## config.mk

```make
export PLATFORM = ihp-sg13g2
export DESIGN_NAME = pic_ctrl
export DESIGN_NICKNAME = d
export VERILOG_FILES = /design/src/rtl/pic_ctrl_pkg.sv /design/src/rtl/pic_prio_enc.sv /design/src/rtl/pic_ctrl.sv
export SDC_FILE = /design/constraint.sdc
export NUM_CORES = 1
export LEC_CHECK = 0
export ABC_CLOCK_PERIOD_IN_PS = 1400
export CAP_MARGIN = 5
export CORE_UTILIZATION = 49
export DETAILED_ROUTE_END_ITERATION = 7
export DONT_BUFFER_PORTS = 1
export PLACE_DENSITY_LB_ADDON = 0.08
export SETUP_SLACK_MARGIN = 0.15
export SLEW_MARGIN = 40
export SYNTH_ARGS = -nofsm -noshare
export SYNTH_HDL_FRONTEND = slang
export SYNTH_SLANG_ARGS = --single-unit
```

## constraint.sdc

```tcl
create_clock -name clk -period 1.4 [get_ports clk]
set_input_delay 0.07 -clock clk [delete_from_list [all_inputs] [get_ports clk]]
set_output_delay 0.07 -clock clk [all_outputs]
set_load 0.1 [all_outputs]
```

## src/rtl/pic_ctrl_pkg.sv

```systemverilog
// Shared constants for the programmable interrupt controller.
package pic_ctrl_pkg;

    localparam logic        PIC_CFG_MASK    = 1'b0;
    localparam logic        PIC_CFG_MODE    = 1'b1;
    localparam int unsigned PIC_NUM_IRQ_DEF = 8;

endpackage

```

## src/rtl/pic_prio_enc.sv

```systemverilog
// Lowest-index-first priority encoder; index 0 wins.
module pic_prio_enc #(
    parameter int unsigned NUM_IRQ = 8,
    parameter int unsigned ID_W    = $clog2(NUM_IRQ)
) (
    input  logic [NUM_IRQ-1:0] i_req,
    output logic               o_valid,
    output logic [ID_W-1:0]    o_idx
);

    always_comb begin
        o_valid = |i_req;
        o_idx   = '0;
        for (int i = NUM_IRQ - 1; i >= 0; i--) begin
            if (i_req[i]) begin
                o_idx = ID_W'(i);
            end
        end
    end

endmodule

```

## src/rtl/pic_ctrl.sv

```systemverilog
// Registered programmable interrupt controller: mask/mode config, latched
// pending, ack/eoi handshake and in-service tracking for strict preemption.
module pic_ctrl
    import pic_ctrl_pkg::*;
#(
    parameter int unsigned NUM_IRQ = PIC_NUM_IRQ_DEF,
    parameter int unsigned ID_W    = $clog2(NUM_IRQ)
) (
    input  logic               clk,
    input  logic               rst,
    input  logic [NUM_IRQ-1:0] IRQ,
    input  logic               cfg_we,
    input  logic               cfg_addr,
    input  logic [NUM_IRQ-1:0] cfg_wdata,
    output logic [NUM_IRQ-1:0] cfg_rdata,
    output logic               INT,
    output logic [ID_W-1:0]    INT_NUM,
    input  logic               int_ack,
    input  logic               int_eoi,
    output logic [NUM_IRQ-1:0] pending
);

    logic [NUM_IRQ-1:0] r_irq_q;
    logic [NUM_IRQ-1:0] r_pending;
    logic [NUM_IRQ-1:0] r_mask;
    logic [NUM_IRQ-1:0] r_mode;
    logic [NUM_IRQ-1:0] r_in_service;
    logic               r_int;
    logic [ID_W-1:0]    r_int_num;

    logic               w_cand_valid;
    logic [ID_W-1:0]    w_cand_idx;
    logic               w_lvl_valid;
    logic [ID_W-1:0]    w_lvl_idx;
    logic               w_ack;
    logic [NUM_IRQ-1:0] w_ack_vec;
    logic [NUM_IRQ-1:0] w_eoi_vec;
    logic [NUM_IRQ-1:0] w_edge;
    logic [NUM_IRQ-1:0] w_pending_nxt;
    logic [NUM_IRQ-1:0] w_in_service_nxt;
    logic               w_int_nxt;

    pic_prio_enc #(.NUM_IRQ(NUM_IRQ), .ID_W(ID_W)) u_cand_enc (
        .i_req   (r_pending & r_mask),
        .o_valid (w_cand_valid),
        .o_idx   (w_cand_idx)
    );

    pic_prio_enc #(.NUM_IRQ(NUM_IRQ), .ID_W(ID_W)) u_lvl_enc (
        .i_req   (r_in_service),
        .o_valid (w_lvl_valid),
        .o_idx   (w_lvl_idx)
    );

    // An ack only counts against a request the core can actually see.
    assign w_ack     = int_ack & r_int;
    assign w_ack_vec = w_ack ? (NUM_IRQ'(1) << r_int_num) : '0;
    assign w_eoi_vec = (int_eoi & w_lvl_valid) ? (NUM_IRQ'(1) << w_lvl_idx) : '0;

    // EOI retires the old level before the ack marks the new one.
    assign w_in_service_nxt = (r_in_service & ~w_eoi_vec) | w_ack_vec;

    // A fresh edge beats a simultaneous ack clear.
    assign w_edge        = IRQ & ~r_irq_q;
    assign w_pending_nxt = (r_mode & ((r_pending & ~w_ack_vec) | w_edge)) | (~r_mode & IRQ);

    assign w_int_nxt = w_cand_valid & (~w_lvl_valid | (w_cand_idx < w_lvl_idx));

    always_ff @(posedge clk or posedge rst) begin
        if (rst) begin
            r_irq_q      <= '0;
            r_pending    <= '0;
            r_mask       <= '1;
            r_mode       <= '0;
            r_in_service <= '0;
            r_int        <= 1'b0;
            r_int_num    <= '0;
        end else begin
            r_irq_q      <= IRQ;
            r_pending    <= w_pending_nxt;
            r_in_service <= w_in_service_nxt;
            r_int        <= w_int_nxt;
            r_int_num    <= w_int_nxt ? w_cand_idx : '0;
            if (cfg_we) begin
                if (cfg_addr == PIC_CFG_MODE) begin
                    r_mode <= cfg_wdata;
                end else begin
                    r_mask <= cfg_wdata;
                end
            end
        end
    end

    always_comb begin
        cfg_rdata = r_mask;
        if (cfg_addr == PIC_CFG_MODE) begin
            cfg_rdata = r_mode;
        end
    end

    assign INT     = r_int;
    assign INT_NUM = r_int_num;
    assign pending = r_pending;

endmodule

```

# ---- After elaboration in Yosys (flattened, before gate mapping)
# Cells that the tools add are included.
dict set report word_totals {
  word_cells 53
  ff_bits 44
  out_inout_bits 20
  inputBits 22
}
dict set report classes {
  bitwise 19
  shift 2
  n_lt_le_gt_ge 1
  n_reduce_logical 4
  n_mux 20
}
# cell count
set op_table {}
lappend op_table {{two-way mux 3 bit} 17}
lappend op_table {{bitwise AND 8 bit} 6}
lappend op_table {{NOT 8 bit} 4}
lappend op_table {{two-way mux 8 bit} 3}
lappend op_table {{OR 8 bit} 3}
lappend op_table {{OR reduction 8 bit} 2}
lappend op_table {{<< shifter 1 x 3 -> 8 bit (first input constant)} 2}
lappend op_table {{AND reduction 2 bit} 2}
lappend op_table {{bitwise AND 1 bit} 3}
lappend op_table {{< comparator 3 bit} 1}
lappend op_table {{NOT 1 bit} 2}
lappend op_table {{OR 1 bit} 1}

# ---- Longest topological paths before layout
# Gate-level depths: netlist (run 1).
dict set report logic_depth {
  ltp_word 13
  mapped_depth 6
  depth_no_buf 6
}

# ---- By module
# A second synthesis (run 1) with hierarchy kept.
dict set report hier_totals {
  cells_unflattened 220
  area_unflattened_um2 3804.8
}
# mod cells_per_inst instances area_per_inst_um2
set modules_own_cells {}
lappend modules_own_cells {pic_ctrl 188 1 3496.3}
lappend modules_own_cells {pic_prio_enc 16 2 154.2}

# ---- Worst setup path before layout (run 1)
# Ideal clock, no wire load.
dict set report synth_timing {
  kind {register -> register}
  from {register r_pending[4] (netlist: pending[4])}
  to {register r_int_num[2] (netlist: INT_NUM[2])}
  arrival_ns 1.245
  setup_ns 0.121
  path_stages_with_launch 7
  path_slack_ns 0.034
  path_buffers 0
  path_cell_list {dfrbpq_1 > nor2b_1 > a221oi_1 > o21ai_1 > a22oi_1 > o21ai_1 > and4_1}
}
dict set report synth_between {
  elab_chain_len 10
  word_cells_on_any_way 11
  classes_between {1 x order compare; 6 x mux; 3 x bitwise; 1 x reduce/logical}
}
# item line
set synth_rtl {}
lappend synth_rtl {{start: declaration} pic_ctrl.sv:24} ;# logic [NUM_IRQ-1:0] r_pending;
lappend synth_rtl {{start signal: assignment} pic_ctrl.sv:80} ;# r_pending <= w_pending_nxt;
lappend synth_rtl {{bitwise AND 8 bit (*)} pic_ctrl.sv:44} ;# .i_req (r_pending & r_mask),
lappend synth_rtl {{two-way mux 3 bit (5 in series)} pic_prio_enc.sv:15} ;# if (i_req[i]) begin
lappend synth_rtl {{< comparator 3 bit} pic_ctrl.sv:67} ;# assign w_int_nxt = w_cand_valid & (~w_lvl_valid | (w_cand_idx < w_lvl_idx));
lappend synth_rtl {{OR 1 bit} pic_ctrl.sv:67}
lappend synth_rtl {{bitwise AND 1 bit} pic_ctrl.sv:67}
lappend synth_rtl {{two-way mux 3 bit (*)} pic_ctrl.sv:83} ;# r_int_num <= w_int_nxt ? w_cand_idx : '0;
lappend synth_rtl {{end signal: assignment} pic_ctrl.sv:83}
lappend synth_rtl {{end: declaration} pic_ctrl.sv:29} ;# logic [ID_W-1:0] r_int_num;
# Mark *: on every way between the ends. The rest lies on a longest branch, timed or not.
# A chain may end at the register's enable or synchronous reset.

# ---- Worst setup path after layout (run 1)
dict set report layout_timing {
  from {register r_in_service[7]}
  to {register r_int_num[2] (netlist: INT_NUM[2])}
}
dict set report layout_between {
  elab_chain_len 12
  word_cells_on_any_way 14
  classes_between {1 x order compare; 9 x mux; 3 x bitwise; 1 x reduce/logical}
}
# item line
set layout_rtl {}
lappend layout_rtl {{start: declaration} pic_ctrl.sv:27} ;# logic [NUM_IRQ-1:0] r_in_service;
lappend layout_rtl {{start signal: assignment} pic_ctrl.sv:81} ;# r_in_service <= w_in_service_nxt;
lappend layout_rtl {{two-way mux 3 bit (8 in series)} pic_prio_enc.sv:15}
lappend layout_rtl {{< comparator 3 bit} pic_ctrl.sv:67}
lappend layout_rtl {{OR 1 bit (*)} pic_ctrl.sv:67}
lappend layout_rtl {{bitwise AND 1 bit (*)} pic_ctrl.sv:67}
lappend layout_rtl {{two-way mux 3 bit (*)} pic_ctrl.sv:83}
# Marks and branches as above.

==> impl_metrics.ini, run 1 <==
[placement]
globalplace.congestion = 0.493
dp_hpwl_mm = 5.45
dp.cells = 246
port_buffers = 0

[routing]
vias = 1618
drt-pass1-iter-count = 4
route.detailed.drc = 0
via_per_inst = 5.76
routed_wl_mm = 6.86
post_drt_wl_per_cell_um = 24.4
dr.first_iter.drc_count = 95
final_antenna_net_count = 0

[power]
powerDensity_nw_per_um2 = 904
max-vdd-ir-drop_v = 0.00620
power_leakage_nw = 197

[finish]
post-route-util_pct = 61.3
antennaDiodeCount = 0
syn2layout_area_growth_pct = 18.6
final-instance-count-excl-fill = 281
nFillCells = 383
drive_gt1_share_pct = 7.83
nNetsFinal = 298

[synthesis]
synth-seq-cells = 44
syn_avg_cell_area_sq_um = 17.1
synthMuxAreaShare_pct = 4.86
synth_top_area_share_pct = 57.7
yosys.area_share.simple_pct = 24.0
syn_nets = 241
synth.cell_area_sq_um = 3740
yosysTopAreaCell = dfrbpq_1
synth_ff_type = dfrbpq_1
syn_inst = 219
synth_compound_area_share_pct = 11.5
synth_comb_area_leader = simple AND/OR/NAND/NOR gates
synthTopCellsByCount = nand2_1 (52), dfrbpq_1 (44), o21ai_1 (30)
ys_types = 21
synth-xor-area-share_pct = 0
yosysWarnings = 1
ys_top_cells_by_area = dfrbpq_1 (58%), nand2_1 (10%), o21ai_1 (7.3%), mux2_1 (4.9%), nand2b_1 (3.9%)
yosysSeqAreaShare_pct = 57.7
synth_most_common_cell = nand2_1

[sta]
drv_fanout = 0
clock.fmax_mhz = 876
setup_viol = 0
tightest_slew_ps = 444
fin_setup_tns_ps = 0
skew_ps = 7.51
hold_viol_final = 0
max_slew_margin_pct = 82.3
period_share_pct = 81.6
period_minus_slack_ps = 1140
slew_violations = 0
whs_ps = 25.4
rsz0062_at_grt = false

[floorplan]
die_x_um = 122
num_rows = 22
die_y_um = 122
dieArea_sq_um = 15000
fp.coreArea_sq_um = 7220
initial_core_util_pct = 51.7
io_pins = 42
tap_cells = 0

[flow_run]
cap_viol_max_count = 0

[critical_path]
cp_max_fo = 3
path_class = register to register
critPathLaunchType = register
cp.arrival_ps = 1260
crit_path_end_kind = register
crit_required_ps = 1520

[global_route]
grt_pass1_vias = 1681
grt_overflow = 0
grt_max_degree = 17
grt_use_total_pct = 6.75
grt_pass1_wl_mm = 10.9
antenna_found_initial = 0

[status]
status = completed

[clock_tree]
clock-sinks = 44
htree_levels = 3
cts_inserted_buffers = 9
clk_path_buf_depth = 2
clk_latency_ps = 230
clockRootBuffer = buf_4
clk_pin_slew_ps = 50
cts_tree = built

[worst_hold_path]
hp-class = input port to register
## layout by cell type (no fill, tap or decap)
cell type / synthesis / final
a21o_1: 5 / 5
a21oi_1: 2 / 1
a21oi_2: 0 / 1
a221oi_1: 3 / 3
a22oi_1: 3 / 3
and2_1: 4 / 4
and4_1: 1 / 1
buf_1: 3 / 32
buf_2: 0 / 2
buf_4: 0 / 9
dfrbpq_1: 44 / 36
dfrbpq_2: 0 / 8
dlygate4sd3_1: 0 / 18
inv_1: 9 / 13
mux2_1: 10 / 10
nand2_1: 52 / 52
nand2b_1: 16 / 16
nand2b_2: 1 / 1
nand3_1: 8 / 8
nand4_1: 2 / 2
nor2_1: 13 / 13
nor2b_1: 7 / 7
nor2b_2: 1 / 1
nor3_1: 3 / 3
o21ai_1: 30 / 30
or2_1: 2 / 2
## logic make-up after synthesis
| kind of cell | count (synthesis) |
|---|---|
| and+or+nand+nor | 110 |
| DFF | 44 |
| AOI/OAI and AO/OA | 43 |
| buffers and inverters | 12 |
| muxes | 10 |
## report_power, final
part | internal (mW) | switching, mW | total (mW)
clock network | 0.269 | 0.283 | 0.552
registers | 2.02 | 0.136 | 2.16
logic | 0.393 | 0.904 | 1.30
## state kept, by name, summed over array words and instances (netlist names)
register      count
pending           8
INT               1
r_in_service      8
INT_NUM           3
r_irq_q           8
r_mask            8
r_mode            8
## worst paths after layout
check,cells past startpoint,slack [ps],to,from
setup / recovery,6,260,INT_NUM[2],r_in_service[7]
hold / removal,3,30,r_in_service[1],int_eoi
setup reg to reg,6,260,INT_NUM[2],r_in_service[7]
hold reg to reg,2,310,r_mask[1],r_mask[1]
max in group asynchronous,3,880,r_irq_q[3],rst
min in group asynchronous,1,60,r_mask[4],rst
## routing by layer
metal   part of all wire (%)  global-route usage (%)  routed length [um]  up-vias
Metal1                     -                       -                   -      899
Metal2                    56                    17.4                3820      705
Metal3                    44                    10.4                3000       14
Metal4                  0.66                       0                  45        0
Metal5                     0                       0                   0        -
## through the flow
stage                     cell area, sq um  power, mW  setup slack (ps)
final                                 4430       4.01               258
after global routing                  4430       4.21               154
after detailed placement              3950       3.41               229
after global placement                3950       3.37               298
after CTS                             4420       4.00               217
after floorplan                       3750       3.15               158
## worst max-delay path, cell delays in order (launching register included)
cell and delay, ps:
dfrbpq_2 200, nor2b_2 100, o21ai_1 80, o21ai_1 200, a22oi_1 140, o21ai_1 140
and4_1 170
## timing repair
item / CTS / global route
endpoints found under the setup margin: 0 / 5
hold buffers: 18 / 0
hold endpoints to repair: 33 / 0
setup buffers: 0 / 1
gates resized for setup: 0 / 2
## layout make-up
class / count / area (sq um) / share of cell area (%)
inverters: 9 / 49.0 / 1.11
clock buffers: 12 / 152 / 3.44
clock inverters: 4 / 21.8 / 0.491
flip-flops and latches: 44 / 2170 / 49.0
repair buffers: 49 / 523 / 11.8
multi-input cells: 163 / 1520 / 34.2
(Power assumes the default switching activity.)
==> inputs of run 2 (changes only) <==
--- a/config.mk
+++ b/config.mk
@@ -5,7 +5,7 @@
 export SDC_FILE = /design/constraint.sdc
 export NUM_CORES = 1
 export LEC_CHECK = 0
-export ABC_CLOCK_PERIOD_IN_PS = 1400
+export ABC_CLOCK_PERIOD_IN_PS = 1100
 export CAP_MARGIN = 5
 export CORE_UTILIZATION = 49
 export DETAILED_ROUTE_END_ITERATION = 7
==> constraint.sdc (replaced) <==
create_clock -name clk -period 1.1 [get_ports clk]
set_input_delay 0.055 -clock clk [delete_from_list [all_inputs] [get_ports clk]]
set_output_delay 0.055 -clock clk [all_outputs]
set_load 0.1 [all_outputs]
==> run 2 against run 1 <==
  * The run now ends with setup timing unresolved
  * Die area unchanged
  * Critical endpoint unchanged
  * Final cell count rose by 2.8%
  * Register-to-register slack lost 290 ps
  * Core utilization grew 2.1 points
  * Global-route usage is 0.40 points higher
  * Critical path type unchanged
  * Non-clock buffer count up 8
  * Largest power group unchanged
==> impl_metrics.ini, run 2 (synthesis results as in run 1) <==
[global_route]
antenna_found_initial = 0
grt_pass1_vias = 1770
grt_max_degree = 17
grt_overflow = 0
grt_pass1_wl_mm = 11.4
grt_use_total_pct = 7.15

[sta]
setup_ws_ps = -35.4
tightest_slew_ps = 443
rsz0062_at_grt = true
slew_violations = 0
clock.fmax_mhz = 881
period_minus_slack_ps = 1140
max_slew_margin_pct = 82.3
whs_ps = 29.2
period_share_pct = 103
drv_fanout = 0
hold_viol_final = 0
setup_viol = 3
skew_ps = 4.28

[finish]
syn2layout_area_growth_pct = 22.6
final_area_sq_um = 4580
layout_commonest_cell = nand2_1
antennaDiodeCount = 0
drive_gt1_share_pct = 20.1
nNetsFinal = 306
mostFrequentLayoutCells = nand2_1 (51), o21ai_1 (30), dfrbpq_1 (26), buf_1 (25)

[critical_path]
crit_required_ps = 1210
worstSetupStartpoint = r_mask[6]
path_class = register to register
reg2reg_from = r_mask[6]
cp_max_fo = 3
critPathLaunchType = register
cp.arrival_ps = 1240
ff2ff_path_depth = 6
crit_path_end_kind = register

[routing]
highest_layer = Metal4
route.metal4.wl_um = 223
drt-pass1-iter-count = 4
post_drt_wl_per_cell_um = 24.9
final_antenna_net_count = 0
routed_wl_mm = 7.19
route.detailed.drc = 0
metal2_length_mm = 3.95
via_per_inst = 5.99
wl_metal3_mm = 3.02
vias = 1731
dr.first_iter.drc_count = 92

[floorplan]
io_pins = 42
initial_core_util_pct = 51.7
die_y_um = 122
fp.coreArea_sq_um = 7220
die_x_um = 122
num_rows = 22
dieArea_sq_um = 15000
tap_cells = 0

[placement]
globalplace.congestion = 0.489
port_buffers = 0
dp_hpwl_mm = 5.55
placed_area_sq_um = 3990

[clock_tree]
htree_levels = 3
clk_latency_ps = 230
clk_path_buf_depth = 2
cts_inserted_buffers = 9
cts_tree = built
clock-sinks = 44
clk_pin_slew_ps = 50
clockRootBuffer = buf_4

[power]
p_comb_share_pct = 34.5
p_int_mw = 3.55
max-vdd-ir-drop_v = 0.0203
clock_power_share_pct = 13.3
p_switching_mw = 1.75
power_leakage_nw = 193
sw_frac_of_total_pct = 33.0
powerDensity_nw_per_um2 = 1160
p_seq_share_pct = 52.3

[status]
violations = setup timing
status = complete, but fails checks

[worst_hold_path]
hp-class = input port to register
hold_depth = 3
min_from = int_eoi

[flow_run]
cap_viol_max_count = 0
[run 2: cell count changes in the layout (fill, tap and decap cells not counted), sizes merged]
cell / before / now
buf: 43 / 51
[run 2: routing by layer]
| metal | GRT usage [%] | up-vias |
|---|---|---|
| Metal3 | 11.0 | 36 |
| Metal2 | 18.4 | 787 |
| Metal1 | - | 908 |
| Metal5 | 0 | - |
| Metal4 | 0 | 0 |
[run 2: timing repair]
action,in CTS,in global routing
setup buffers,7,1
endpoints found under the hold margin,34,4
endpoints found under the setup margin,9,12
pin swaps,5,10
gates resized for setup,13,9
hold buffers,17,1
[run 2: worst paths after layout]
kind                                   end  slack [ps]
min                        r_in_service[3]          30
min in group asynchronous        r_mode[4]         410
min reg2reg                      r_mask[1]         310
max in group asynchronous       pending[5]         340
max                             INT_NUM[2]         -40
max reg2reg                     INT_NUM[2]         -40
[run 2: worst max-delay path, cell delays in order (launching register included)]
cell and delay (ps):
dfrbpq_2 190, nand2b_1 110, a21o_1 140, a22oi_1 130
a22oi_1 130, o21ai_1 150, and4_1 170
[run 2: final cells by class]
class | instances | area, sq um
multi-input combinational | 163 | 1550
clock inverter | 4 | 21.8
timing repair buffer | 57 | 613
fill | 377 | 2640
sequential | 44 | 2190
clock buffer | 12 | 152
inverter | 9 | 50.8
[run 2: through the flow]
step | TNS, ps | setup slack (ps) | util, % | std cells | power (mW)
floorplan | -176 | -55.5 | - | 219 | 4.04
global placement | 0 | 50.5 | 55.2 | 247 | 4.35
detailed placement | -10.4 | -10.4 | 55.2 | 247 | 4.39
CTS | -4.40 | -4.40 | 62.7 | 287 | 5.25
global route | -413 | -97.5 | 63.4 | 289 | 5.55
finish | -52.6 | -35.4 | 63.4 | 289 | 5.30
[run 2: power by group through the flow]
stage	clock network, mW	registers [mW]	logic [mW]
CTS	0.716	2.77	1.77
finish	0.703	2.77	1.83
global placement	0	2.77	1.58
detailed placement	0	2.78	1.61
global route	0.780	2.80	1.97
floorplan	0	3.13	0.909
==> inputs of run 3 (changes only) <==
--- a/config.mk
+++ b/config.mk
@@ -10,7 +10,7 @@
 export CORE_UTILIZATION = 49
 export DETAILED_ROUTE_END_ITERATION = 7
 export DONT_BUFFER_PORTS = 1
-export PLACE_DENSITY_LB_ADDON = 0.08
+export PLACE_DENSITY = 0.67
 export SETUP_SLACK_MARGIN = 0.15
 export SLEW_MARGIN = 40
 export SYNTH_ARGS = -nofsm -noshare
==> run 3 against run 2 <==
  * The flow still finishes with violations (setup timing)
  * Worst hold slack got worse by 8.4 ps
  * Global-route usage rose by 0.33 points
  * Critical endpoint is now INT
  * Largest cell class unchanged
  * Sequential power barely moved
  * Power rose by 2.3%
  * Clock power rose by 1%
==> impl_metrics.ini, run 3 (synthesis results as in run 1) <==
[placement]
port_buffers = 0
globalplace.congestion = 0.513
place_ws_ps = -27.0
dp_hpwl_mm = 5.51

[floorplan]
die_y_um = 122
tap_cells = 0
die_x_um = 122
num_rows = 22
io_pins = 42
dieArea_sq_um = 15000
fp.coreArea_sq_um = 7220
initial_core_util_pct = 51.7

[sta]
skew_ps = 8.93
drv_fanout = 0
rsz0062_at_grt = true
slew_violations = 0
max_slew_margin_pct = 82.2
hold_viol_final = 0
setup_viol = 6
period_minus_slack_ps = 1130
period_share_pct = 103
clock.fmax_mhz = 881
tightest_slew_ps = 447
fin_setup_tns_ps = -137
setup_ws_ps = -34.4

[power]
power_leakage_nw = 187
max-vdd-ir-drop_v = 0.0198
powerDensity_nw_per_um2 = 1170
p_total_mw = 5.42

[critical_path]
reg2reg_from = r_in_service[7]
slowest_stage = dfrbpq_2
ff2ff_path_depth = 8
cp_max_fo = 4
slowest_delay_ps = 200
crit_path_end_kind = register
r2r-end = INT
path_class = register to register
cp_num_cells = 8
path_cells = buf_2, buf_8, nor2_2, nand2b_1, a21oi_2, a22oi_1, or2_1, a221oi_1
cp.arrival_ps = 1230
crit_buf_inv = 2
critPathLaunchType = register
crit_required_ps = 1190
rrSetupSlack_ps = -30
critPathTopFamily = compound AO/OA/AOI/OAI gates

[clock_tree]
clock-sinks = 44
clk_latency_ps = 240
cts_tree = built
clk_path_buf_depth = 2
clk_pin_slew_ps = 50
clockRootBuffer = buf_4
htree_levels = 3
cts_inserted_buffers = 9

[finish]
mostFrequentLayoutCells = nand2_1 (50), buf_1 (32), o21ai_1 (30), dfrbpq_1 (27), dlygate4sd3_1 (18)
antennaDiodeCount = 0
drive_gt1_share_pct = 19.3
syn2layout_area_growth_pct = 24.1
nNetsFinal = 313
post-route-util_pct = 64.2
nFillCells = 377
layout_commonest_cell = nand2_1

[global_route]
grt_max_degree = 17
grt_busiest_layer = Metal2
use_metal4_pct = 0
grt_use_metal3_pct = 11.3
grt_use_metal2_pct = 19.5
grt_use_total_pct = 7.48
grt_overflow = 0
grt_pass1_vias = 1788
grt_pass1_wl_mm = 11.9
antenna_found_initial = 0

[status]
status = complete, but fails checks
violations = setup timing

[routing]
route.detailed.drc = 0
via_per_inst = 6.25
final_antenna_net_count = 0
routed_wl_mm = 7.74
vias = 1850
post_drt_wl_per_cell_um = 26.1
drt-pass1-iter-count = 4
dr.first_iter.drc_count = 127

[worst_hold_path]
hp-class = input port to async pin

[flow_run]
cap_viol_max_count = 0
-- run 3: metal layers --
metal   vias to the layer above  wire (um)
Metal4                        0        290
Metal1                      924          -
Metal5                        -          0
Metal2                      853       4320
Metal3                       73       3120
-- run 3: cell type report --
| cell class | instances | area [sq um] | share of cell area (%) |
|---|---|---|---|
| inverter | 9 | 50.8 | 1.10 |
| sequential | 44 | 2190 | 47.1 |
| clock buffer | 12 | 152 | 3.29 |
| multi-input combinational | 163 | 1550 | 33.5 |
| clock inverter | 4 | 21.8 | 0.469 |
| timing repair buffer | 64 | 673 | 14.5 |
-- run 3: through the flow --
step	hold slack, ps	area [sq um]	instances
after CTS	6.98	4570	292
after detailed placement	87.6	3990	248
final	20.7	4640	296
after floorplan	87.2	3840	219
after global routing	11.7	4640	296
after global placement	87.6	3990	248
-- run 3: worst reg2reg max path: stages, from the launching register on --
cell and delay (ps):
dfrbpq_2 200, buf_2 80, buf_8 70, nor2_2 30
nand2b_1 100, a21oi_2 130, a22oi_1 100, or2_1 140
a221oi_1 150
-- run 3: worst max-delay path by stage --
stage | startpoint | end
after global routing | r_in_service[7] | r_in_service[6]
final | r_in_service[7] | INT
after CTS | pending[2] | INT
after floorplan | pending[6] | INT_NUM[2]
after detailed placement | r_in_service[7] | INT_NUM[2]
after global placement | r_in_service[7] | INT_NUM[1]
-- run 3: what timing repair did --
action                     4_1_cts  5_1_grt
resized for setup               11       11
hold buffers                    18        0
hold endpoints to repair        34        0
setup endpoints to repair        8       12
pin swaps                       10       10
setup buffers                   10        4
-- run 3: where the power goes --
| part | total (mW) | internal, mW | switching [mW] |
|---|---|---|---|
| Combinational | 1.93 | 0.662 | 1.27 |
| Sequential | 2.78 | 2.59 | 0.185 |
| Clock | 0.710 | 0.342 | 0.368 |
